This design was run with modified .lib files in place of the original ASAP7 PDK's. Gate delays, capacitances and power were changed (see the excerpt below), so these are not the results of the original ASAP7. The PDK's .lef, .gds and wire RC files are unchanged.

==> config.mk <==
export PLATFORM = asap7
export DESIGN_NAME = piso4
export DESIGN_NICKNAME = d
export VERILOG_FILES = /design/src/rtl/piso4.sv
export SDC_FILE = /design/constraint.sdc
export NUM_CORES = 1
export LEC_CHECK = 0
export ABC_AREA = 1
export BC_NLDM_LIB_FILES = /design/modified/asap7sc7p5t_AO_RVT_FF_nldm_211120.lib /design/modified/asap7sc7p5t_INVBUF_RVT_FF_nldm_220122.lib /design/modified/asap7sc7p5t_OA_RVT_FF_nldm_211120.lib /design/modified/asap7sc7p5t_SIMPLE_RVT_FF_nldm_211120.lib /design/modified/asap7sc7p5t_SEQ_RVT_FF_nldm_220123.lib
export BUFFER_PORTS_ARGS = -buffer_cell BUFx2_ASAP7_75t_R
export CORE_MARGIN = 0.75
export CORE_UTILIZATION = 56
export CORNER = BC
export CTS_BUF_LIST = BUFx8_ASAP7_75t_R
export CTS_CLUSTER_SIZE = 14
export DETAILED_ROUTE_END_ITERATION = 7
export PLACE_DENSITY = 0.76
export SYNTH_ARGS = -nofsm -noshare
export SYNTH_HDL_FRONTEND = slang
export SYNTH_SLANG_ARGS = --single-unit
==> constraint.sdc <==
# times in ps, capacitances in fF
create_clock -name c -period 195 [get_ports c]
set_input_delay 19.5 -clock c [delete_from_list [all_inputs] [get_ports c]]
set_output_delay 19.5 -clock c [all_outputs]
set_load 2 [all_outputs]
==> src/rtl/piso4.sv <==
// piso4: frames an accepted parallel word as start, data LSB-first,
// optional parity and stop bits, each held for DIV clocks.
module piso4 #(
    parameter int W         = 4,
    parameter int DIV       = 4,
    parameter int PARITY_EN = 1,
    parameter int ODD       = 0
) (
    input  logic         c,
    input  logic         r,
    input  logic [W-1:0] d,
    input  logic         load,
    output logic         ready,
    output logic         so,
    output logic         busy,
    output logic         done
);

    localparam int BW = (W > 1) ? $clog2(W) : 1;
    localparam logic [7:0] DIV_LAST = 8'(DIV - 1);
    localparam logic [BW-1:0] BIT_LAST = BW'(W - 1);

    typedef enum logic [2:0] {
        IDLE,
        START,
        DATA,
        PARITY,
        STOP
    } state_t;

    state_t        state_q, state_d;
    logic [7:0]    div_q, div_d;
    logic [BW-1:0] bit_q, bit_d;
    logic [W-1:0]  sh_q, sh_d;
    logic          par_q, par_d;
    logic          so_q, so_d;
    logic          busy_q, busy_d;
    logic          done_q, done_d;
    logic          ready_q, ready_d;
    logic          tick;

    assign tick  = (div_q == DIV_LAST);
    assign so    = so_q;
    assign busy  = busy_q;
    assign done  = done_q;
    assign ready = ready_q;

    always_comb begin
        state_d = state_q;
        div_d   = div_q;
        bit_d   = bit_q;
        sh_d    = sh_q;
        par_d   = par_q;
        so_d    = so_q;
        busy_d  = busy_q;
        done_d  = 1'b0;
        ready_d = ready_q;
        unique case (state_q)
            IDLE: begin
                so_d    = 1'b1;
                busy_d  = 1'b0;
                ready_d = 1'b1;
                div_d   = '0;
                bit_d   = '0;
                if (load) begin
                    sh_d    = d;
                    par_d   = (^d) ^ (ODD != 0);
                    state_d = START;
                    ready_d = 1'b0;
                end
            end
            START: begin
                // first START cycle only arms the line; bit timing starts here
                if (!busy_q) begin
                    busy_d = 1'b1;
                    so_d   = 1'b0;
                    div_d  = '0;
                end else if (tick) begin
                    div_d   = '0;
                    bit_d   = '0;
                    state_d = DATA;
                    so_d    = sh_q[0];
                end else begin
                    div_d = div_q + 8'd1;
                end
            end
            DATA: begin
                if (!tick) begin
                    div_d = div_q + 8'd1;
                end else begin
                    div_d = '0;
                    if (bit_q == BIT_LAST) begin
                        if (PARITY_EN != 0) begin
                            state_d = PARITY;
                            so_d    = par_q;
                        end else begin
                            state_d = STOP;
                            so_d    = 1'b1;
                        end
                    end else begin
                        bit_d = bit_q + BW'(1);
                        sh_d  = sh_q >> 1;
                        so_d  = sh_d[0];
                    end
                end
            end
            PARITY: begin
                if (!tick) begin
                    div_d = div_q + 8'd1;
                end else begin
                    div_d   = '0;
                    state_d = STOP;
                    so_d    = 1'b1;
                end
            end
            STOP: begin
                if (!tick) begin
                    div_d = div_q + 8'd1;
                end else begin
                    div_d   = '0;
                    state_d = IDLE;
                    so_d    = 1'b1;
                    busy_d  = 1'b0;
                    done_d  = 1'b1;
                    ready_d = 1'b1;
                end
            end
            default: begin
                state_d = IDLE;
                so_d    = 1'b1;
                busy_d  = 1'b0;
                ready_d = 1'b1;
            end
        endcase
    end

    always_ff @(posedge c) begin
        if (!r) begin
            state_q <= IDLE;
            div_q   <= '0;
            bit_q   <= '0;
            sh_q    <= '0;
            par_q   <= 1'b0;
            so_q    <= 1'b1;
            busy_q  <= 1'b0;
            done_q  <= 1'b0;
            ready_q <= 1'b1;
        end else begin
            state_q <= state_d;
            div_q   <= div_d;
            bit_q   <= bit_d;
            sh_q    <= sh_d;
            par_q   <= par_d;
            so_q    <= so_d;
            busy_q  <= busy_d;
            done_q  <= done_d;
            ready_q <= ready_d;
        end
    end

endmodule
==> asap7_excerpts/config.mk <==
# Some lines of asap7/config.mk
# A value set with ?= is a default, which the design's own settings replace.
export DONT_USE_CELLS          = *x1p*_ASAP7* *xp*_ASAP7*
export DONT_USE_CELLS          += SDF* ICG*
export MIN_ROUTING_LAYER       ?= M2
export MIN_CLK_ROUTING_LAYER   ?= M4
export MAX_ROUTING_LAYER       ?= M7
==> asap7_excerpts/tech.lef <==
# Some lines of asap7/lef/asap7_tech_1x_201209.lef
LAYER M1
  TYPE ROUTING ;
  DIRECTION VERTICAL ;
  PITCH 0.036 ;
  WIDTH 0.018 ;
END M1
LAYER M2
  TYPE ROUTING ;
  DIRECTION HORIZONTAL ;
  WIDTH 0.018 ;
  PITCH 0.045 0.036 ;
END M2
LAYER M3
  TYPE ROUTING ;
  DIRECTION VERTICAL ;
  PITCH 0.036 ;
  WIDTH 0.018 ;
END M3
LAYER M4
  TYPE ROUTING ;
  DIRECTION HORIZONTAL ;
  PITCH 0.048 ;
  WIDTH 0.024 ;
END M4
LAYER M5
  TYPE ROUTING ;
  DIRECTION VERTICAL ;
  PITCH 0.048 ;
  WIDTH 0.024 ;
END M5
LAYER M6
  TYPE ROUTING ;
  DIRECTION HORIZONTAL ;
  PITCH 0.064 ;
  WIDTH 0.032 ;
END M6
LAYER M7
  TYPE ROUTING ;
  DIRECTION VERTICAL ;
  PITCH 0.064 ;
  WIDTH 0.032 ;
  TYPE ROUTING ;
  DIRECTION VERTICAL ;
END M7
# Some lines of asap7/lef/asap7sc7p5t_28_R_1x_220121a.lef
SITE asap7sc7p5t
  CLASS CORE ;
  SIZE 0.054 BY 0.270 ;
END asap7sc7p5t
==> asap7_excerpts/setRC.tcl <==
# Some lines of asap7/setRC.tcl
# kohm/um and fF/um, for estimates until the routed wires are extracted.
set_layer_rc -layer M2 -resistance 4.62311E-02 -capacitance 1.84542E-01
set_layer_rc -layer M3 -resistance 3.63251E-02 -capacitance 1.53955E-01
set_layer_rc -layer M4 -resistance 2.03083E-02 -capacitance 1.89434E-01
set_layer_rc -layer M5 -resistance 1.93005E-02 -capacitance 1.71593E-01
set_layer_rc -layer M6 -resistance 1.18619E-02 -capacitance 1.76146E-01
set_layer_rc -layer M7 -resistance 1.25311E-02 -capacitance 1.47030E-01
set_wire_rc -signal -resistance 3.23151E-02 -capacitance 1.73323E-01
set_wire_rc -clock -resistance 5.13971E-02 -capacitance 1.44549E-01
==> asap7_excerpts/modified/cells.lib <==
/* modified .lib (not the original values) */
/* Excerpt of the modified library that the flow read. It holds, for a selection of cell families,
   the type with the most instances after synthesis of the first run. Some cells of the worst setup
   path after synthesis of the first run are included. Some of that path's arcs have their delay
   table, with only the index points near the path's slews and loads. Of an arc's conditions, only
   those that set its delay on the path are kept. Further tables are examples, with their first few
   index points only. All files have the units and conditions of the first. Everything else is left
   out. */
/* /design/modified/asap7sc7p5t_AO_RVT_FF_nldm_211120.lib (modified) */
library (asap7sc7p5t_AO_RVT_FF_nldm_211120) {
  delay_model : table_lookup;
  capacitive_load_unit (1,ff);
  leakage_power_unit : "1pW";
  time_unit : "1ps";
  voltage_unit : "1V";
  nom_voltage : 0.77;
  lu_table_template (delay_template_7x7_x1) {
    variable_1 : input_net_transition;
    variable_2 : total_output_net_capacitance;
  }
  cell (AOI21x1_ASAP7_75t_R) {
    area : 0.11664;
    leakage_power () {
      value : 60.5944;
    }
    pin (Y) {
      direction : output;
      function : "(!A1 * !B) + (!A2 * !B)";
      max_capacitance : 23.04;
      timing () {
        related_pin : "A1";
        timing_sense : negative_unate;
        timing_type : combinational;
        cell_rise (delay_template_7x7_x1) {
          index_1 ("5, 10");
          index_2 ("0.36, 0.72, 1.44");
          values ( \
            "8.11667, 9.52594, 12.2111", \
            "9.39536, 10.962, 13.6937" \
          );
        }
      }
    }
    pin (A1) {
      direction : input;
      capacitance : 0.94224;
      rise_capacitance : 0.929693;
      fall_capacitance : 0.94224;
    }
    pin (A2) {
      direction : input;
      capacitance : 0.828225;
      rise_capacitance : 0.827518;
      fall_capacitance : 0.828225;
    }
    pin (B) {
      direction : input;
      capacitance : 0.943631;
      rise_capacitance : 0.943631;
      fall_capacitance : 0.941739;
    }
  }
}
/* /design/modified/asap7sc7p5t_INVBUF_RVT_FF_nldm_220122.lib (modified) */
library (asap7sc7p5t_INVBUF_RVT_FF_nldm_211120) {
  lu_table_template (delay_template_7x7_x1) {
    variable_1 : input_net_transition;
    variable_2 : total_output_net_capacitance;
  }
  cell (BUFx6f_ASAP7_75t_R) {
    area : 0.1458;
    leakage_power () {
      value : 153.949;
    }
    pin (Y) {
      direction : output;
      function : "A";
      max_capacitance : 184.32;
      timing () {
        related_pin : "A";
        timing_sense : positive_unate;
        timing_type : combinational;
        cell_rise (delay_template_7x7_x1) {
          index_1 ("20, 40");
          index_2 ("5.76, 11.52, 23.04");
          values ( \
            "22.6101, 26.4999, 33.716", \
            "27.2932, 31.2804, 38.4941" \
          );
        }
      }
    }
    pin (A) {
      direction : input;
      capacitance : 1.37315;
      rise_capacitance : 1.37315;
      fall_capacitance : 1.36951;
    }
  }
  cell (INVx1_ASAP7_75t_R) {
    area : 0.04374;
    leakage_power () {
      value : 15.3296;
    }
    pin (Y) {
      direction : output;
      function : "!A";
      max_capacitance : 46.08;
    }
    pin (A) {
      direction : input;
      capacitance : 0.676879;
      rise_capacitance : 0.676841;
      fall_capacitance : 0.676879;
    }
  }
  cell (INVx6_ASAP7_75t_R) {
    area : 0.11664;
    pin (Y) {
      direction : output;
      function : "!A";
      max_capacitance : 368.64;
      timing () {
        related_pin : "A";
        timing_sense : negative_unate;
        timing_type : combinational;
        cell_fall (delay_template_7x7_x1) {
          index_1 ("20, 40, 80");
          index_2 ("5.76, 11.52");
          values ( \
            "11.0463, 15.5425", \
            "13.8659, 19.8862", \
            "17.2367, 25.2572" \
          );
        }
      }
    }
    pin (A) {
      direction : input;
      capacitance : 3.82786;
      rise_capacitance : 3.82786;
      fall_capacitance : 3.82561;
    }
  }
}
/* /design/modified/asap7sc7p5t_OA_RVT_FF_nldm_211120.lib (modified) */
library (asap7sc7p5t_OA_RVT_FF_nldm_211120) {
  lu_table_template (delay_template_7x7_x1) {
    variable_1 : input_net_transition;
    variable_2 : total_output_net_capacitance;
  }
  cell (OAI21x1_ASAP7_75t_R) {
    area : 0.11664;
    leakage_power () {
      value : 55.8605;
    }
    pin (Y) {
      direction : output;
      function : "(!A1 * !A2) + (!B)";
      max_capacitance : 46.08;
      timing () {
        related_pin : "B";
        timing_sense : negative_unate;
        timing_type : combinational;
        when : "(!A1 * A2)";
        cell_fall (delay_template_7x7_x1) {
          index_1 ("10, 20, 40");
          index_2 ("2.88, 5.76, 11.52");
          values ( \
            "12.5437, 18.5272, 30.2686", \
            "15.5381, 21.6109, 33.305", \
            "19.7442, 27.3556, 39.6048" \
          );
        }
      }
    }
    pin (A1) {
      direction : input;
      capacitance : 1.12768;
      rise_capacitance : 1.12768;
      fall_capacitance : 1.11468;
    }
    pin (A2) {
      direction : input;
      capacitance : 0.981817;
      rise_capacitance : 0.980625;
      fall_capacitance : 0.981817;
    }
    pin (B) {
      direction : input;
      capacitance : 1.25479;
      rise_capacitance : 1.25423;
      fall_capacitance : 1.25479;
    }
  }
}
/* /design/modified/asap7sc7p5t_SIMPLE_RVT_FF_nldm_211120.lib (modified) */
library (asap7sc7p5t_SIMPLE_RVT_FF_nldm_250407) {
  lu_table_template (delay_template_7x7) {
    variable_1 : input_net_transition;
    variable_2 : total_output_net_capacitance;
  }
  power_lut_template (power_template_7x7) {
    variable_1 : input_transition_time;
    variable_2 : total_output_net_capacitance;
  }
  cell (AND3x1_ASAP7_75t_R) {
    area : 0.08748;
    cell_leakage_power : 32.886;
    leakage_power () {
      value : 32.886;
    }
    pin (Y) {
      direction : output;
      function : "(A * B * C)";
      max_capacitance : 46.08;
      timing () {
        related_pin : "A";
        timing_sense : positive_unate;
        timing_type : combinational;
        cell_rise (delay_template_7x7) {
          index_1 ("5, 10, 20");
          index_2 ("0.72, 1.44");
          values ( \
            "14.912, 17.3356", \
            "16.1008, 18.5109", \
            "18.4573, 20.8801" \
          );
        }
      }
    }
    pin (A) {
      direction : input;
      capacitance : 0.542257;
      rise_capacitance : 0.54151;
      fall_capacitance : 0.542257;
    }
    pin (B) {
      direction : input;
      capacitance : 0.508331;
      rise_capacitance : 0.508331;
      fall_capacitance : 0.499059;
    }
    pin (C) {
      direction : input;
      capacitance : 0.535696;
      rise_capacitance : 0.535696;
      fall_capacitance : 0.525787;
    }
  }
  cell (NAND2x1_ASAP7_75t_R) {
    area : 0.08748;
    cell_leakage_power : 64.2601;
    leakage_power () {
      value : 64.2601;
    }
    pin (Y) {
      direction : output;
      function : "(!A) + (!B)";
      max_capacitance : 46.08;
      timing () {
        related_pin : "A";
        timing_sense : negative_unate;
        timing_type : combinational;
        cell_rise (delay_template_7x7) {
          index_1 ("20, 40, 80");
          index_2 ("0.72, 1.44");
          values ( \
            "14.5073, 17.3353", \
            "19.4611, 23.0957", \
            "26.7, 31.4673" \
          );
        }
      }
      internal_power () {
        related_pin : "B";
        rise_power (power_template_7x7) {
          index_1 ("5, 10, 20");
          index_2 ("0.72, 1.44, 2.88");
          values ( \
            "0.372948, 0.407753, 0.439599", \
            "0.340151, 0.370348, 0.405471", \
            "0.328556, 0.346621, 0.370856" \
          );
        }
      }
    }
    pin (A) {
      direction : input;
      capacitance : 1.00345;
      rise_capacitance : 1.00345;
      fall_capacitance : 0.972138;
    }
    pin (B) {
      direction : input;
      capacitance : 1.00491;
      rise_capacitance : 1.00341;
      fall_capacitance : 1.00491;
    }
  }
  cell (NAND2x2_ASAP7_75t_R) {
    area : 0.1458;
    pin (Y) {
      direction : output;
      function : "(!A) + (!B)";
      max_capacitance : 92.16;
      timing () {
        related_pin : "B";
        timing_sense : negative_unate;
        timing_type : combinational;
        cell_fall (delay_template_7x7) {
          index_1 ("10, 20");
          index_2 ("2.88, 5.76");
          values ( \
            "9.66154, 13.244", \
            "11.9272, 16.5012" \
          );
        }
      }
    }
    pin (A) {
      direction : input;
      capacitance : 1.95215;
      rise_capacitance : 1.95215;
      fall_capacitance : 1.89366;
    }
    pin (B) {
      direction : input;
      capacitance : 2.06624;
      rise_capacitance : 2.06269;
      fall_capacitance : 2.06624;
    }
  }
  cell (NOR2x1_ASAP7_75t_R) {
    area : 0.08748;
    cell_leakage_power : 28.4412;
    leakage_power () {
      value : 28.4412;
    }
    pin (Y) {
      direction : output;
      function : "(!A * !B)";
      max_capacitance : 46.08;
      internal_power () {
        related_pin : "B";
        rise_power (power_template_7x7) {
          index_1 ("5, 10");
          index_2 ("0.72, 1.44, 2.88");
          values ( \
            "0.96741, 0.989767, 1.00775", \
            "0.942553, 0.961094, 0.985527" \
          );
        }
      }
    }
    pin (A) {
      direction : input;
      capacitance : 0.980496;
      rise_capacitance : 0.947475;
      fall_capacitance : 0.980496;
    }
    pin (B) {
      direction : input;
      capacitance : 0.993771;
      rise_capacitance : 0.993771;
      fall_capacitance : 0.992007;
    }
  }
  cell (NOR2x2_ASAP7_75t_R) {
    area : 0.1458;
    pin (Y) {
      direction : output;
      function : "(!A * !B)";
      max_capacitance : 92.16;
      timing () {
        related_pin : "B";
        timing_sense : negative_unate;
        timing_type : combinational;
        cell_rise (delay_template_7x7) {
          index_1 ("10, 20, 40");
          index_2 ("1.44, 2.88, 5.76, 11.52");
          values ( \
            "8.07878, 10.3459, 14.4764, 22.5782", \
            "9.99812, 13.0011, 17.8632, 26.0064", \
            "12.5737, 16.4665, 22.8312, 32.7376" \
          );
        }
      }
    }
    pin (A) {
      direction : input;
      capacitance : 1.89748;
      rise_capacitance : 1.8349;
      fall_capacitance : 1.89748;
    }
    pin (B) {
      direction : input;
      capacitance : 2.00392;
      rise_capacitance : 2.00392;
      fall_capacitance : 2.00012;
    }
  }
  cell (OR4x1_ASAP7_75t_R) {
    area : 0.10206;
    cell_leakage_power : 35.5109;
    leakage_power () {
      value : 35.5109;
    }
    pin (Y) {
      direction : output;
      function : "(A) + (B) + (C) + (D)";
      max_capacitance : 46.08;
      timing () {
        related_pin : "A";
        timing_sense : positive_unate;
        timing_type : combinational;
        cell_rise (delay_template_7x7) {
          index_1 ("5, 10, 20");
          index_2 ("0.72, 1.44");
          values ( \
            "9.46495, 11.4192", \
            "10.8173, 12.7739", \
            "12.6815, 14.6772" \
          );
        }
      }
    }
    pin (A) {
      direction : input;
      capacitance : 0.56496;
      rise_capacitance : 0.56496;
      fall_capacitance : 0.563627;
    }
    pin (B) {
      direction : input;
      capacitance : 0.527735;
      rise_capacitance : 0.517844;
      fall_capacitance : 0.527735;
    }
    pin (C) {
      direction : input;
      capacitance : 0.526607;
      rise_capacitance : 0.515713;
      fall_capacitance : 0.526607;
    }
    pin (D) {
      direction : input;
      capacitance : 0.542181;
      rise_capacitance : 0.530336;
      fall_capacitance : 0.542181;
    }
  }
  cell (XOR2x2_ASAP7_75t_R) {
    area : 0.16038;
    cell_leakage_power : 110.404;
    leakage_power () {
      value : 110.404;
    }
    pin (Y) {
      direction : output;
      function : "(A * !B) + (!A * B)";
      max_capacitance : 92.16;
      timing () {
        related_pin : "A";
        timing_sense : non_unate;
        timing_type : combinational;
        cell_rise (delay_template_7x7) {
          index_1 ("5, 10, 20");
          index_2 ("1.44, 2.88, 5.76");
          values ( \
            "31.6857, 35.2319, 41.2686", \
            "33.6984, 37.2503, 43.2857", \
            "37.1988, 40.7537, 46.7929" \
          );
        }
      }
    }
    pin (A) {
      direction : input;
      capacitance : 0.886285;
      rise_capacitance : 0.81766;
      fall_capacitance : 0.886285;
    }
    pin (B) {
      direction : input;
      capacitance : 0.962749;
      rise_capacitance : 0.962749;
      fall_capacitance : 0.956928;
    }
  }
}
/* /design/modified/asap7sc7p5t_SEQ_RVT_FF_nldm_220123.lib (modified) */
library (asap7sc7p5t_SEQ_RVT_FF_nldm_220123) {
  lu_table_template (delay_template_7x7) {
    variable_1 : input_net_transition;
    variable_2 : total_output_net_capacitance;
  }
  power_lut_template (passive_power_template_7x1) {
    variable_1 : input_transition_time;
  }
  cell (DFFHQNx1_ASAP7_75t_R) {
    area : 0.2916;
    leakage_power () {
      value : 129.6;
    }
    pin (QN) {
      direction : output;
      function : "IQN";
      max_capacitance : 46.08;
      timing () {
        related_pin : "CLK";
        timing_sense : non_unate;
        timing_type : rising_edge;
        cell_rise (delay_template_7x7) {
          index_1 ("5, 10, 20");
          index_2 ("0.72, 1.44");
          values ( \
            "42.5312, 46.7286", \
            "44.513, 48.6603", \
            "47.7435, 51.9435" \
          );
        }
      }
    }
    pin (CLK) {
      direction : input;
      capacitance : 0.454149;
      rise_capacitance : 0.450181;
      fall_capacitance : 0.454149;
      internal_power () {
        when : "(!D * !QN)";
        fall_power (passive_power_template_7x1) {
          index_1 ("5, 10");
          values ( \
            "1.04381, 1.03539" \
          );
        }
      }
    }
    pin (D) {
      direction : input;
      capacitance : 0.540574;
      rise_capacitance : 0.540574;
      fall_capacitance : 0.538753;
    }
    ff (IQN,IQNN) {
      clocked_on : "CLK";
      next_state : "!D";
    }
  }
}
The following results are with the modified .lib, not the original.
# --- Word level (Yosys, flattened, before mapping) ---
# Cells that the tools add are included.
classes:
  mux: 31
  addsub: 2
  n_eq_ne: 16
  bitwise_logic: 2
  n_reduce_logical: 17
op_table:
  columns: ["operator", "count"]
  rows:
  - ["8-bit one-hot mux with 3 select lines", 1]
  - ["3-bit 2-to-1 mux", 7]
  - ["8-bit 2-to-1 mux", 2]
  - ["2-bit inequality test (second input constant)", 8]
  - ["3-bit one-hot mux with 5 select lines", 1]
  - ["4-bit 2-to-1 mux", 3]
  - ["1-bit one-hot mux with 3 select lines", 3]
  - ["8-bit by 1-bit adder with 8-bit output (second input constant)", 1]
  - ["8-bit by 2-bit == test with 1-bit output (second input constant)", 1]
  - ["1-bit 2-to-1 mux", 8]
  - ["2-bit 2-to-1 mux", 4]
  - ["4-bit one-hot mux with 2 select lines", 1]
  - ["2-bit AND reduction", 4]
  - ["7-bit AND reduction", 1]
  - ["3-bit by 2-bit == test with 1-bit output (second input constant)", 2]
  - ["2-bit one-hot mux with 3 select lines", 1]
  - ["3-bit nonzero test", 2]
  - ["3-bit OR reduction", 2]
  - ["5-bit AND reduction", 1]
  - ["4-bit AND reduction", 1]
  - ["2-bit OR reduction", 2]
  - ["4-bit parity", 1]
  - ["3-bit by 1-bit == test with 1-bit output (second input constant)", 1]
  - ["3-bit == test (second input constant)", 1]
  - ["other kinds (8)", 9]
totals:
  input_bits: 7
  register_bits: 22
  out_inout_bits: 4
  wordCells: 77

# --- Logic depth before layout (Yosys ltp) ---
# Gate-level depths: netlist of the first run.
depth:
  word_depth: 4
  depth_mapped: 9
  ltp_nobuf: 8

# --- Worst setup path after synthesis of the first run ---
# Ideal clock, no wire load.
synth_path:
  kind: "register -> register"
  startpoint: "register state_q[2]"
  endpoint: "register state_q[2]"
  synth_period_minus_slack_ps: 213.4
  stages_incl_launch_ff: 10
  slack_ps: -18.4
  path_buffers: 1
  setup_time_ps: 19.4
  arrival_time_ps: 194.0
  t_required_ps: 175.6
  path_cell_list: "DFFHQNx1 > BUFx6f > NAND2x2 > NOR2x2 > INVx6 > NAND2x2 > OAI21x1 > NAND2x1 > OAI21x1 > NOR2x2"
synth_via:
  elab_chain_cells: 3
  word_cells_on_any_way: 14
  classes_between: "eq/ne (11); mux (1); reduce/logical (2)"
synth_lines:
  columns: ["element", "line", "text"]
  rows:
  - ["from (decl)", "31", "state_t state_q, state_d;"]
  - ["from (signal assigned)", "149", "state_q <= state_d;"]
  - ["3-bit by 2-bit == test with 1-bit output (tied with other cells)", "58", "unique case (state_q)"]
  - ["2-bit inequality test (no line)", null, null]
  - ["7-bit AND reduction (no line)", null, null]
# Parallel ways exist; a longest one is shown, timed or not.
# A chain may end at the register's enable or synchronous reset.

# --- Final worst setup path of the first run ---
layout_path:
  startpoint: "register state_q[0]"
  endpoint: "register state_q[2]"
# Same word-level chain as after synthesis.

# --- The excerpt's cells in the synthesized netlist of the first run ---
synth_cell_usage:
  columns: ["lib_cell", "count", "area_um2"]
  rows:
  - ["NOR2x1", 27, 2.362]
  - ["NAND2x1", 24, 2.100]
  - ["DFFHQNx1", 22, 6.415]
  - ["INVx1", 21, 0.919]
  - ["OAI21x1", 16, 1.866]
  - ["AOI21x1", 11, 1.283]
  - ["AND3x1", 11, 0.962]
  - ["XOR2x2", 6, 0.962]
  - ["NOR2x2", 4, 0.583]
  - ["BUFx6f", 2, 0.292]
  - ["NAND2x2", 2, 0.292]
  - ["OR4x1", 2, 0.204]
  - ["INVx6", 1, 0.117]
  - ["other types (14)", 32, 3.558]
  - ["all cells", 181, 21.914]

# --- Worst setup path after synthesis of the first run, arc by arc ---
# Ideal clock, no wire load.
synth_path_start:
  kind: "register -> register"
  launch_clock_arrival_ps: 0.0
synth_arcs:
  columns: ["lib_cell", "arc", "edges", "in_slew_ps", "fanout", "output_load_fF", "arc_delay_ps"]
  rows:
  - ["DFFHQNx1", "CLK to QN", "rise to rise", 0.0, 1, 1.37, 44.4]
  - ["BUFx6f", "A to Y", "rise to rise", 21.4, 10, 9.91, 25.7]
  - ["NAND2x2", "B to Y", "rise to fall", 18.1, 5, 5.75, 15.9]
  - ["NOR2x2", "B to Y", "fall to rise", 26.7, 5, 9.05, 24.5]
  - ["INVx6", "A to Y", "rise to fall", 35.7, 8, 7.86, 15.3]
  - ["NAND2x2", "B to Y", "fall to rise", 19.2, 2, 1.79, 12.6]
  - ["OAI21x1", "B to Y", "rise to fall", 16.8, 5, 4.67, 18.3]
  - ["NAND2x1", "A to Y", "fall to rise", 30.0, 1, 0.98, 18.2]
  - ["OAI21x1", "A2 to Y", "rise to fall", 19.3, 1, 2.00, 11.5]
  - ["NOR2x2", "B to Y", "fall to rise", 16.4, 1, 0.54, 7.6]
synth_path_end:
  arrival_time_ps: 194.0
  t_required_ps: 175.6
  slack_ps: -18.4

The following results are with the modified .lib, not the original.
==> results of run 1 <==
## per-layer routing
layer  vias up  GRT usage
M7           -          0
M6           0          0
M5           0    0.03130
M4          10    0.02329
M3          72     0.2166
M2         944     0.2010
M1         689          -
## cell usage in the layout (no fill, tap or decap), types with 6 or more instances in the layout
master,n
NOR2x2,8
OAI21x1,16
XOR2x2,6
DFFHQNx1,20
NAND2x1,21
BUFx3,35
BUFx2,13
AND3x1,9
AOI21x1,11
AND2x2,6
INVx1,21
NOR2x1,23
## worst min-delay path by stage
stage	startpoint	end	slack, ps	depth (start not counted)
finish	d[0]	sh_q[0]	5	4
global route	d[2]	sh_q[2]	7	4
CTS	d[0]	sh_q[0]	5	4
detailed placement	d[3]	sh_q[3]	47	3
global placement	d[3]	sh_q[3]	45	3
floorplan	d[3]	sh_q[3]	25	2
## state kept, by name, indices dropped and copies added (netlist names)
name     cells
bit_q        2
busy         1
div_q        8
done         1
par_q        1
ready        1
sh_q         4
so           1
state_q      3
## logic make-up (layout without fill, tap and decap cells)
| group | count (synthesis) | in the layout | synth area share |
|---|---|---|---|
| and+or+nand+nor | 87 | 87 | 0.3879 |
| AOI/OAI and AO/OA | 38 | 38 | 0.1963 |
| buffers and inverters | 27 | 82 | 0.07186 |
| DFF | 22 | 22 | 0.2927 |
| xor gates and xnor gates | 7 | 7 | 0.05123 |
## where the power goes
group          switching (mW)  internal [mW]  total (mW)  leakage [nW]
Clock                  0.0533          0.116       0.169         0.277
Sequential             0.0345          0.348       0.383          3.11
Combinational           0.379          0.527       0.906          10.5
Total                   0.466          0.992        1.46          13.9
## timing repair
item | in CTS | in global routing
setup buffers | 8 | 0
resized for setup | 10 | 6
pin swaps | 9 | 10
endpoints found under the setup margin | 18 | 21
hold buffers | 3 | 0
hold endpoints to repair | 4 | 0
## critical path: cells and delay by family (launching register included)
family	cells	cell delay, ps
simple gates	4	53
compound gates	2	31
buf+inv	2	42
flops	1	70
## through the flow
step / setup slack, ps / power, mW / setup TNS (ps) / std cells / hold WS (ps)
after CTS: -9.371 / 1.423 / -122.4 / 280 / 5.126
after floorplan: -12.29 / 0.9611 / -80.49 / 181 / 24.61
after detailed placement: -20.47 / 1.172 / -243.9 / 265 / 46.55
after global routing: -15.80 / 1.498 / -235.4 / 280 / 7.276
final: -9.711 / 1.458 / -107.7 / 280 / 5.405
after global placement: -19.56 / 1.164 / -216.0 / 265 / 45.00
## area by class of cell
type	instances	area, µm²	share of cell area
Sequential cell	22	6.444	0.2223
Clock buffer	3	0.5249	0.01811
Multi-Input combinational cell	132	14.64	0.5050
Tap cell	44	1.283	0.04427
Timing Repair Buffer	54	4.855	0.1675
Inverter	24	1.196	0.04125
Clock inverter	1	0.04374	0.001509
==> impl_results.md, run 1 <==
* Top FF cell, synth: DFFHQNx1
* Initial DRT Pass Iterations at 2
* Synth Register Bits at 22
* Cells after Synth at 181
* CP startpoint: state_q[0]
* Worst Tran Pin Value at 60.66 ps
* WL/cell at 1.557 µm
* Io pins at 11
* Synth Cell Area at 21.91 µm²
* RR Endpoint: state_q[2]
* Die X at 7.755 µm
* Clock latency at the later pin of the worst-skew pair at 46 ps
* Async SR Flop Fraction at 0
* Top sig layer: M5
* Worst r2r src: state_q[0]
* Post-Layout Inst Area at 28.99 µm²
* Standard-cell rows at 22
* Critical path peak fanout at 5
* Crit-path cells: INVx3, BUFx3, NAND2x1, NAND2x2, OAI21x1, NAND2x1, OAI21x1, NOR2x2
* R2r setup slk at -10 ps
* Ratio of cells with drive above 1 in the final layout at 0.4237
* Crit path largest cell delay at 70 ps
* Mean post-synth cell area at 0.1211 µm²
* Share of the synthesized area in the top cell type at 0.2927
* Vias in the first global route at 1696
* Antenna fix cells at 0
* Net Count, Synth at 188
* RSZ-0062 raised after global routing: yes
* Max VDD drop at 13510 µV
* DR iter-0 viols at 31
* Die height at 7.755 µm
* Status: complete, but fails checks
* Ys Warns at 1
* CP arrival at 243 ps
* Worst Skew at 1.811 ps
* Pleak at 13.93 nW
* Fillers at 193
* CTS Buffer Depth at 2
* IO buf count at 10
* CTS tree: built
* Residual DRC at 0
* Largest net degree at the start of global routing at 13
* Final GP Congestion at 0.5088
* Post-Route Utilization at 0.7858
* Final Max Tran Viols at 0
* PD cells at 50300 mW/mm²
* HP Class: primary input to flip-flop
* Crit Path Category: flip-flop to flip-flop
* Final Setup Violations at 20
* Core area at 36.89 µm²
* Clk slew on worst S/H paths at 16 ps
* Initial Utilization at 0.5941
* Slew HR at 0.8104
* Failing checks: setup timing
* CP endpoint: state_q[2]
* Cts bufs inserted at 3
* Routed Antenna Nets at 0
* Setup ws final at -9.711 ps
* Root Buffer: BUFx8
* Dpl hpwl at 304.8 µm
* Hold Fails Final Rpt at 0
* Fmax at 4.885 GHz
* Final Critical Period at 204.7 ps
* M3 WL post-DR at 230 µm
* Largest cells by area after synthesis: DFFHQNx1, NOR2x1, NAND2x1, OAI21x1, AOI21x1
* Startpoint Class: flip-flop
* P&R area growth vs syn at 32.27%
* Most numerous cell in the Yosys netlist: NOR2x1
* Period utilization at 1.050
* Worst Path Required at 234 ps
* M4 WL post-DR at 30 µm
* Worst reg-to-reg path cell count at 8
* First-pass GRT wire length at 726 µm
* Clk sinks at 22
* Die ar. at 60.14 µm²
* Critical path capture point type: flip-flop
* Sequential area share after synthesis at 0.2927
* Post-synth top cells: NOR2x1, NAND2x1, DFFHQNx1
* NumNets Final at 244
* DR vias/cell at 6.125
* Gr ovfl total at 0
* Post-synth cell types at 27
* Htree depth at 1
* Yosys top cell by area: DFFHQNx1
* Maxcap violations at 0
* WL M2 at 166 µm
* Area post-placement at 26.61 µm²
* GRT Resource Usage Total at 0.09796
* Via count at 1715
* Final WL at 436 µm
* Crit-path slowest cell: DFFHQNx2
No activity file was read; power rests on OpenSTA's default activity.
==> inputs of run 2 (changes only) <==
Settings changed: CORE_ASPECT_RATIO from default to 1.2, PLACE_DENSITY 0.76 to 0.89.
The following results are with the modified .lib, not the original.
==> run 2 against run 1 <==
Net effect:
- routed wire length down 6.4%
- global-route usage fell by 0.53 points
- sequential share of layout area grew 0.29 points
- first-iteration DRC count decreased by 32%
- setup slack lost 3.9 ps
- fmax is 1.9% lower
- the run still ends with setup timing unresolved
- sequential cell count unchanged
- final cell count up 0.71%
- clock power up 3%
- power fell by 1.6%
==> impl_results.md, run 2 (synthesis results as in run 1) <==
* Status: complete, but fails checks
* Failing checks: setup timing
* CP arrival at 242 ps (-2 ps)
* Vias in the first global route at 1632 (-3.8%)
* Clk slew on worst S/H paths at 16 ps (about the same)
* Setup ws final at -13.60 ps (-3.893 ps)
* RSZ-0062 raised after global routing: yes
* Standard-cell rows at 25 (+14%)
* Worst Path Required at 228 ps (-6 ps)
* HP Class: primary input to flip-flop
* Final Setup Violations at 19 (-5.0%)
* CTS tree: built
* Crit Path Category: flip-flop to flip-flop
* Critical path peak fanout at 5 (unchanged)
* M3 WL post-DR at 234 µm (+1.7%)
* Hold depth at 4 (unchanged)
* CTS Buffer Depth at 2 (unchanged)
* DR iter-0 viols at 21 (-32%)
* P&R area growth vs syn at 30.54%
* PD cells at 50180 mW/mm² (-0.25%)
* Root Buffer: BUFx8
* Top reg by flops: div_q
* Final WL at 408 µm (-6.4%)
* Number of flip-flops in the largest register at 8 (unchanged)
* Worst Skew at 1.533 ps (-0.2774 ps)
* Slew HR at 0.8061 (-0.004307)
* Max VDD drop at 22890 µV (+69%)
* Worst Tran Pin Value at 62.04 ps (+1.378 ps)
* RR Endpoint: bit_q[0]
* Fillers at 179 (-7.3%)
* Die ar. at 60.22 µm² (+0.13%)
* Via count at 1638 (-4.5%)
* Htree depth at 1 (unchanged)
* Antenna fix cells at 0 (unchanged)
* Pleak at 13.50 nW (-3.1%)
* Clk sinks at 22 (unchanged)
* Fmax at 4.794 GHz (-1.9%)
* Initial Utilization at 0.5726 (-0.02151)
* Period utilization at 1.070 (+0.01996)
* Clock latency at the later pin of the worst-skew pair at 46 ps (about the same)
* Leading cell type in the layout, fill and taps excluded: BUFx3
* NumNets Final at 240 (-1.6%)
* Cts bufs inserted at 3 (unchanged)
* Die height at 8.352 µm (+7.7%)
* Largest net degree at the start of global routing at 14 (+1)
* IO buf count at 10 (unchanged)
* WL/cell at 1.447 µm (-7.1%)
* Io pins at 11 (unchanged)
* Setup TNS at -94.97 ps (+12.76 ps)
* Final Max Tran Viols at 0 (unchanged)
* Hold Fails Final Rpt at 0 (unchanged)
* DR vias/cell at 5.809 (-5.2%)
* M4 WL post-DR at 26 µm (-13%)
* Maxcap violations at 0 (unchanged)
* CP startpoint: state_q[0]
* Worst r2r src: state_q[0]
* Core area at 38.27 µm² (+3.8%)
* Hold path startpoint: d[0]
* Most frequent cells in the layout: BUFx3, NOR2x1, NAND2x1, DFFHQNx1, INVx1
* Final Critical Period at 208.6 ps (+3.893 ps)
* Gr ovfl total at 0 (unchanged)
* R2r setup slk at -14 ps (-4 ps)
* Critical path capture point type: flip-flop
* Worst hold path endpoint: sh_q[0]
* Design Power at 1.435 mW (-1.6%)
* Worst reg-to-reg path cell count at 7 (-1)
* Largest regs: div_q: 8 flops, sh_q: 4 flops, state_q: 3 flops
* Residual DRC at 0 (unchanged)
* Initial DRT Pass Iterations at 2 (unchanged)
* GRT Resource Usage Total at 0.09265 (-0.005308)
* Die X at 7.210 µm (-7.0%)
* First-pass GRT wire length at 700 µm (-3.6%)
* Dpl hpwl at 295.6 µm (-3.0%)
* WL M2 at 139 µm (-16%)
* Startpoint Class: flip-flop
* Final GP Congestion at 0.5272 (+3.6%)
* Routed Antenna Nets at 0 (unchanged)
* Ratio of cells with drive above 1 in the final layout at 0.4052 (-0.01856)
-- run 2: worst max-delay path by stage --
stage,to
2_1_floorplan,state_q[2]
3_3_place_gp,div_q[3]
3_5_place_dp,div_q[3]
4_1_cts,bit_q[0]
5_1_grt,bit_q[0]
6_report,bit_q[0]
-- run 2: metrics by stage --
step           hold WS (ps)  utilization  cells  setup slack (ps)  instance area [µm²]
2_1_floorplan         24.61            -    181            -12.29                22.03
3_3_place_gp          45.52       0.6930    268            -13.00                26.52
3_5_place_dp          45.90       0.6930    268            -14.99                26.52
4_1_cts               6.315       0.7368    280            -8.449                28.20
5_1_grt               6.146       0.7474    282            -16.24                28.61
6_report              5.245       0.7474    282            -13.60                28.61
-- run 2: metal layers --
| metal | GRT usage | vias to the layer above | part of all wire |
|---|---|---|---|
| M7 | 0 | - | 0 |
| M6 | 0 | 0 | 0 |
| M5 | 0.02818 | 0 | 0.020 |
| M4 | 0.01566 | 9 | 0.064 |
| M3 | 0.2145 | 71 | 0.57 |
| M2 | 0.1848 | 877 | 0.34 |
| M1 | - | 681 | - |
-- run 2: cell type report --
type	count	area (µm²)	area share
clock buffers	3	0.5249	0.01835
clock inverters	1	0.07290	0.002548
inverters	24	1.239	0.04332
multi-input cells	132	14.35	0.5015
flip-flops and latches	22	6.444	0.2253
well taps	50	1.458	0.05097
repair buffers	50	4.520	0.1580
-- run 2: repair_timing --
action	in CTS	in global routing
endpoints found under the hold margin	3	0
setup endpoints to repair	17	20
pin swaps	2	6
gates resized for setup	12	6
setup buffers	6	2
hold buffers	2	0
gates cloned	0	0
-- run 2: report_power, final --
group          internal [mW]  switching (mW)  total, mW  leakage, nW
Combinational          0.505           0.372      0.877         10.1
Clock                  0.118          0.0563      0.174        0.292
Sequential             0.348          0.0366      0.385         3.11
-- run 2: critical path: stages, from the launching register on --
cell and delay [ps]:
DFFHQNx2 71, INVx3 23, AND3x4 23, NOR2x2 9, AOI21x1 23, BUFx3 26, OAI21x1 8, AOI21x1 12
==> inputs of run 3 (changes only) <==
Settings changed: PLACE_DENSITY 0.89 to 0.85.
The following results are with the modified .lib, not the original.
==> run 3 against run 2 <==
Net effect:
- the flow still finishes with violations (setup timing)
- count of clock-buffer cells in the layout unchanged
- final cell count unchanged
- first-iteration DRC count increased by 33%
- setup slack got worse by 6.4 ps
- sequential cell count unchanged
- global-route usage increased by 0.27 points
- critical path type unchanged
- largest power group unchanged
==> impl_results.md, run 3 (synthesis results as in run 1) <==
* Hold depth at 4 (unchanged)
* Initial DRT Pass Iterations at 2 (unchanged)
* NumNets Final at 240 (unchanged)
* Failing checks: setup timing
* GRT Resource Usage Total at 0.09533 (+0.002677)
* CP arrival at 248 ps (+6 ps)
* WL M2 at 151 µm (+8.6%)
* Area post-placement at 26.90 µm² (+1.4%)
* P&R area growth vs syn at 32.00%
* Finished Layout Cells at 282 (unchanged)
* Fin Hold WS at 5.615 ps (+0.3700 ps)
* Critical path peak fanout at 6 (+1)
* Hold Fails Final Rpt at 0 (unchanged)
* M4 WL post-DR at 26 µm (unchanged)
* Worst reg-to-reg path cell count at 7 (unchanged)
* Number of flip-flops in the largest register at 8 (unchanged)
* Initial Utilization at 0.5726 (unchanged)
* PD cells at 51310 mW/mm² (+2.2%)
* Clk sinks at 22 (unchanged)
* Placed insts at 271 (+1.1%)
* Post-Layout Inst Area at 28.93 µm² (+1.1%)
* Die height at 8.352 µm (unchanged)
* First-pass GRT wire length at 720 µm (+2.9%)
* Io pins at 11 (unchanged)
* Gr ovfl total at 0 (unchanged)
* Pre-CTS setup slack at -20.43 ps (-5.442 ps)
* Worst Tran Pin Value at 62.61 ps (+0.5757 ps)
* Status: complete, but fails checks
* Largest regs: div_q: 8 flops, sh_q: 4 flops, state_q: 3 flops
* Clk slew on worst S/H paths at 16 ps (about the same)
* Top reg by flops: div_q
* Fmax at 4.652 GHz (-3.0%)
* DR iter-0 viols at 28 (+33%)
* WL/cell at 1.571 µm (+8.6%)
* Setup ws final at -19.98 ps (-6.378 ps)
* RSZ-0062 raised after global routing: yes
* Leading cell type in the layout, fill and taps excluded: BUFx3
* Slew HR at 0.8043 (-0.001799)
* Design Power at 1.484 mW (+3.4%)
* Final WL at 443 µm (+8.6%)
* Final Max Tran Viols at 0 (unchanged)
* Root Buffer: BUFx8
* Core area at 38.27 µm² (unchanged)
* Clock latency at the later pin of the worst-skew pair at 47 ps (about the same)
* Largest net degree at the start of global routing at 14 (unchanged)
* Final Setup Violations at 21 (+2)
* CTS tree: built
* Final Critical Period at 215.0 ps (+6.378 ps)
* Final GP Congestion at 0.5055 (-4.1%)
* Antenna fix cells at 0 (unchanged)
* Routed Antenna Nets at 0 (unchanged)
* Most frequent cells in the layout: BUFx3, NOR2x1, DFFHQNx1, INVx1, NAND2x1
* Die X at 7.210 µm (unchanged)
* Worst Path Required at 228 ps (about the same)
* Crit Path Category: flip-flop to flip-flop
* Critical path capture point type: flip-flop
* M3 WL post-DR at 260 µm (+11%)
* DR vias/cell at 5.876 (+1.2%)
* HP Class: primary input to flip-flop
* Maxcap violations at 0 (unchanged)
* Dpl hpwl at 320.2 µm (+8.3%)
* CTS Buffer Depth at 2 (unchanged)
* Residual DRC at 0 (unchanged)
* Post-Route Utilization at 0.7558 (+0.008381)
* Period utilization at 1.102 (+0.03271)
* Setup TNS at -294.5 ps (-199.6 ps)
* IO buf count at 10 (unchanged)
* Startpoint Class: flip-flop
* Die ar. at 60.22 µm² (unchanged)
* Via count at 1657 (+1.2%)
* Htree depth at 1 (unchanged)
* Pleak at 13.68 nW (+1.4%)
* Standard-cell rows at 25 (unchanged)
* Worst Skew at 1.868 ps (+0.3351 ps)
* Ratio of cells with drive above 1 in the final layout at 0.4138 (+0.008621)
* Max VDD drop at 20050 µV (-12%)
* Vias in the first global route at 1656 (+1.5%)
* Cts bufs inserted at 3 (unchanged)
[run 3: changes by cell type in the layout (fill, tap and decap cells not counted)]
cell      previous run  this run
AND2x2               7         6
AND2x4               0         1
BUFx2               12        13
BUFx3               32        30
BUFx4f               1         0
BUFx6f               5         7
DFFHQNx1            20        21
DFFHQNx2             2         1
INVx1               19        20
INVx3                3         2
NAND2x1             23        19
NAND2x2              3         7
[run 3: per-layer routing]
metal	GRT usage	vias to the layer above	part of all wire
M1	-	681	-
M2	0.1829	889	0.34
M3	0.2316	80	0.59
M4	0.01851	7	0.059
M5	0.01951	0	0.011
M6	0	0	0
M7	0	-	0
[run 3: power breakdown]
group | leakage, nW | total (mW) | switching [mW] | internal (mW)
Clock | 0.292 | 0.173 | 0.0552 | 0.118
Sequential | 3.08 | 0.382 | 0.0358 | 0.347
Combinational | 10.3 | 0.929 | 0.391 | 0.537
Total | 13.7 | 1.48 | 0.482 | 1.00
[run 3: layout make-up]
| class | instances | area, µm² |
|---|---|---|
| Tap cell | 50 | 1.458 |
| Timing Repair Buffer | 50 | 4.593 |
| Clock buffer | 3 | 0.5249 |
| Fill cell | 189 | 9.346 |
| Multi-Input combinational cell | 132 | 14.64 |
| Inverter | 24 | 1.210 |
| Clock inverter | 1 | 0.07290 |
| Sequential cell | 22 | 6.430 |
[run 3: final timing paths]
path                    from       end  slack [ps]
setup reg to reg  state_q[0]  bit_q[0]         -20
hold reg to reg      sh_q[3]   sh_q[2]          61
setup / recovery  state_q[0]  bit_q[0]         -20
hold / removal          d[2]   sh_q[2]           6
[run 3: timing repair]
action	4_1_cts	5_1_grt
hold buffers	3	0
endpoints found under the setup margin	18	21
resized for setup	5	12
endpoints found under the hold margin	3	0
pin swaps	12	19
setup buffers	4	0
[run 3: worst max-delay path, stage by stage (launching register included)]
cell	delay, ps
DFFHQNx2	73
INVx4	22
AND3x4	24
NOR2x2	9
AOI21x1	27
BUFx6f	25
OAI21x1	8
AOI21x1	11
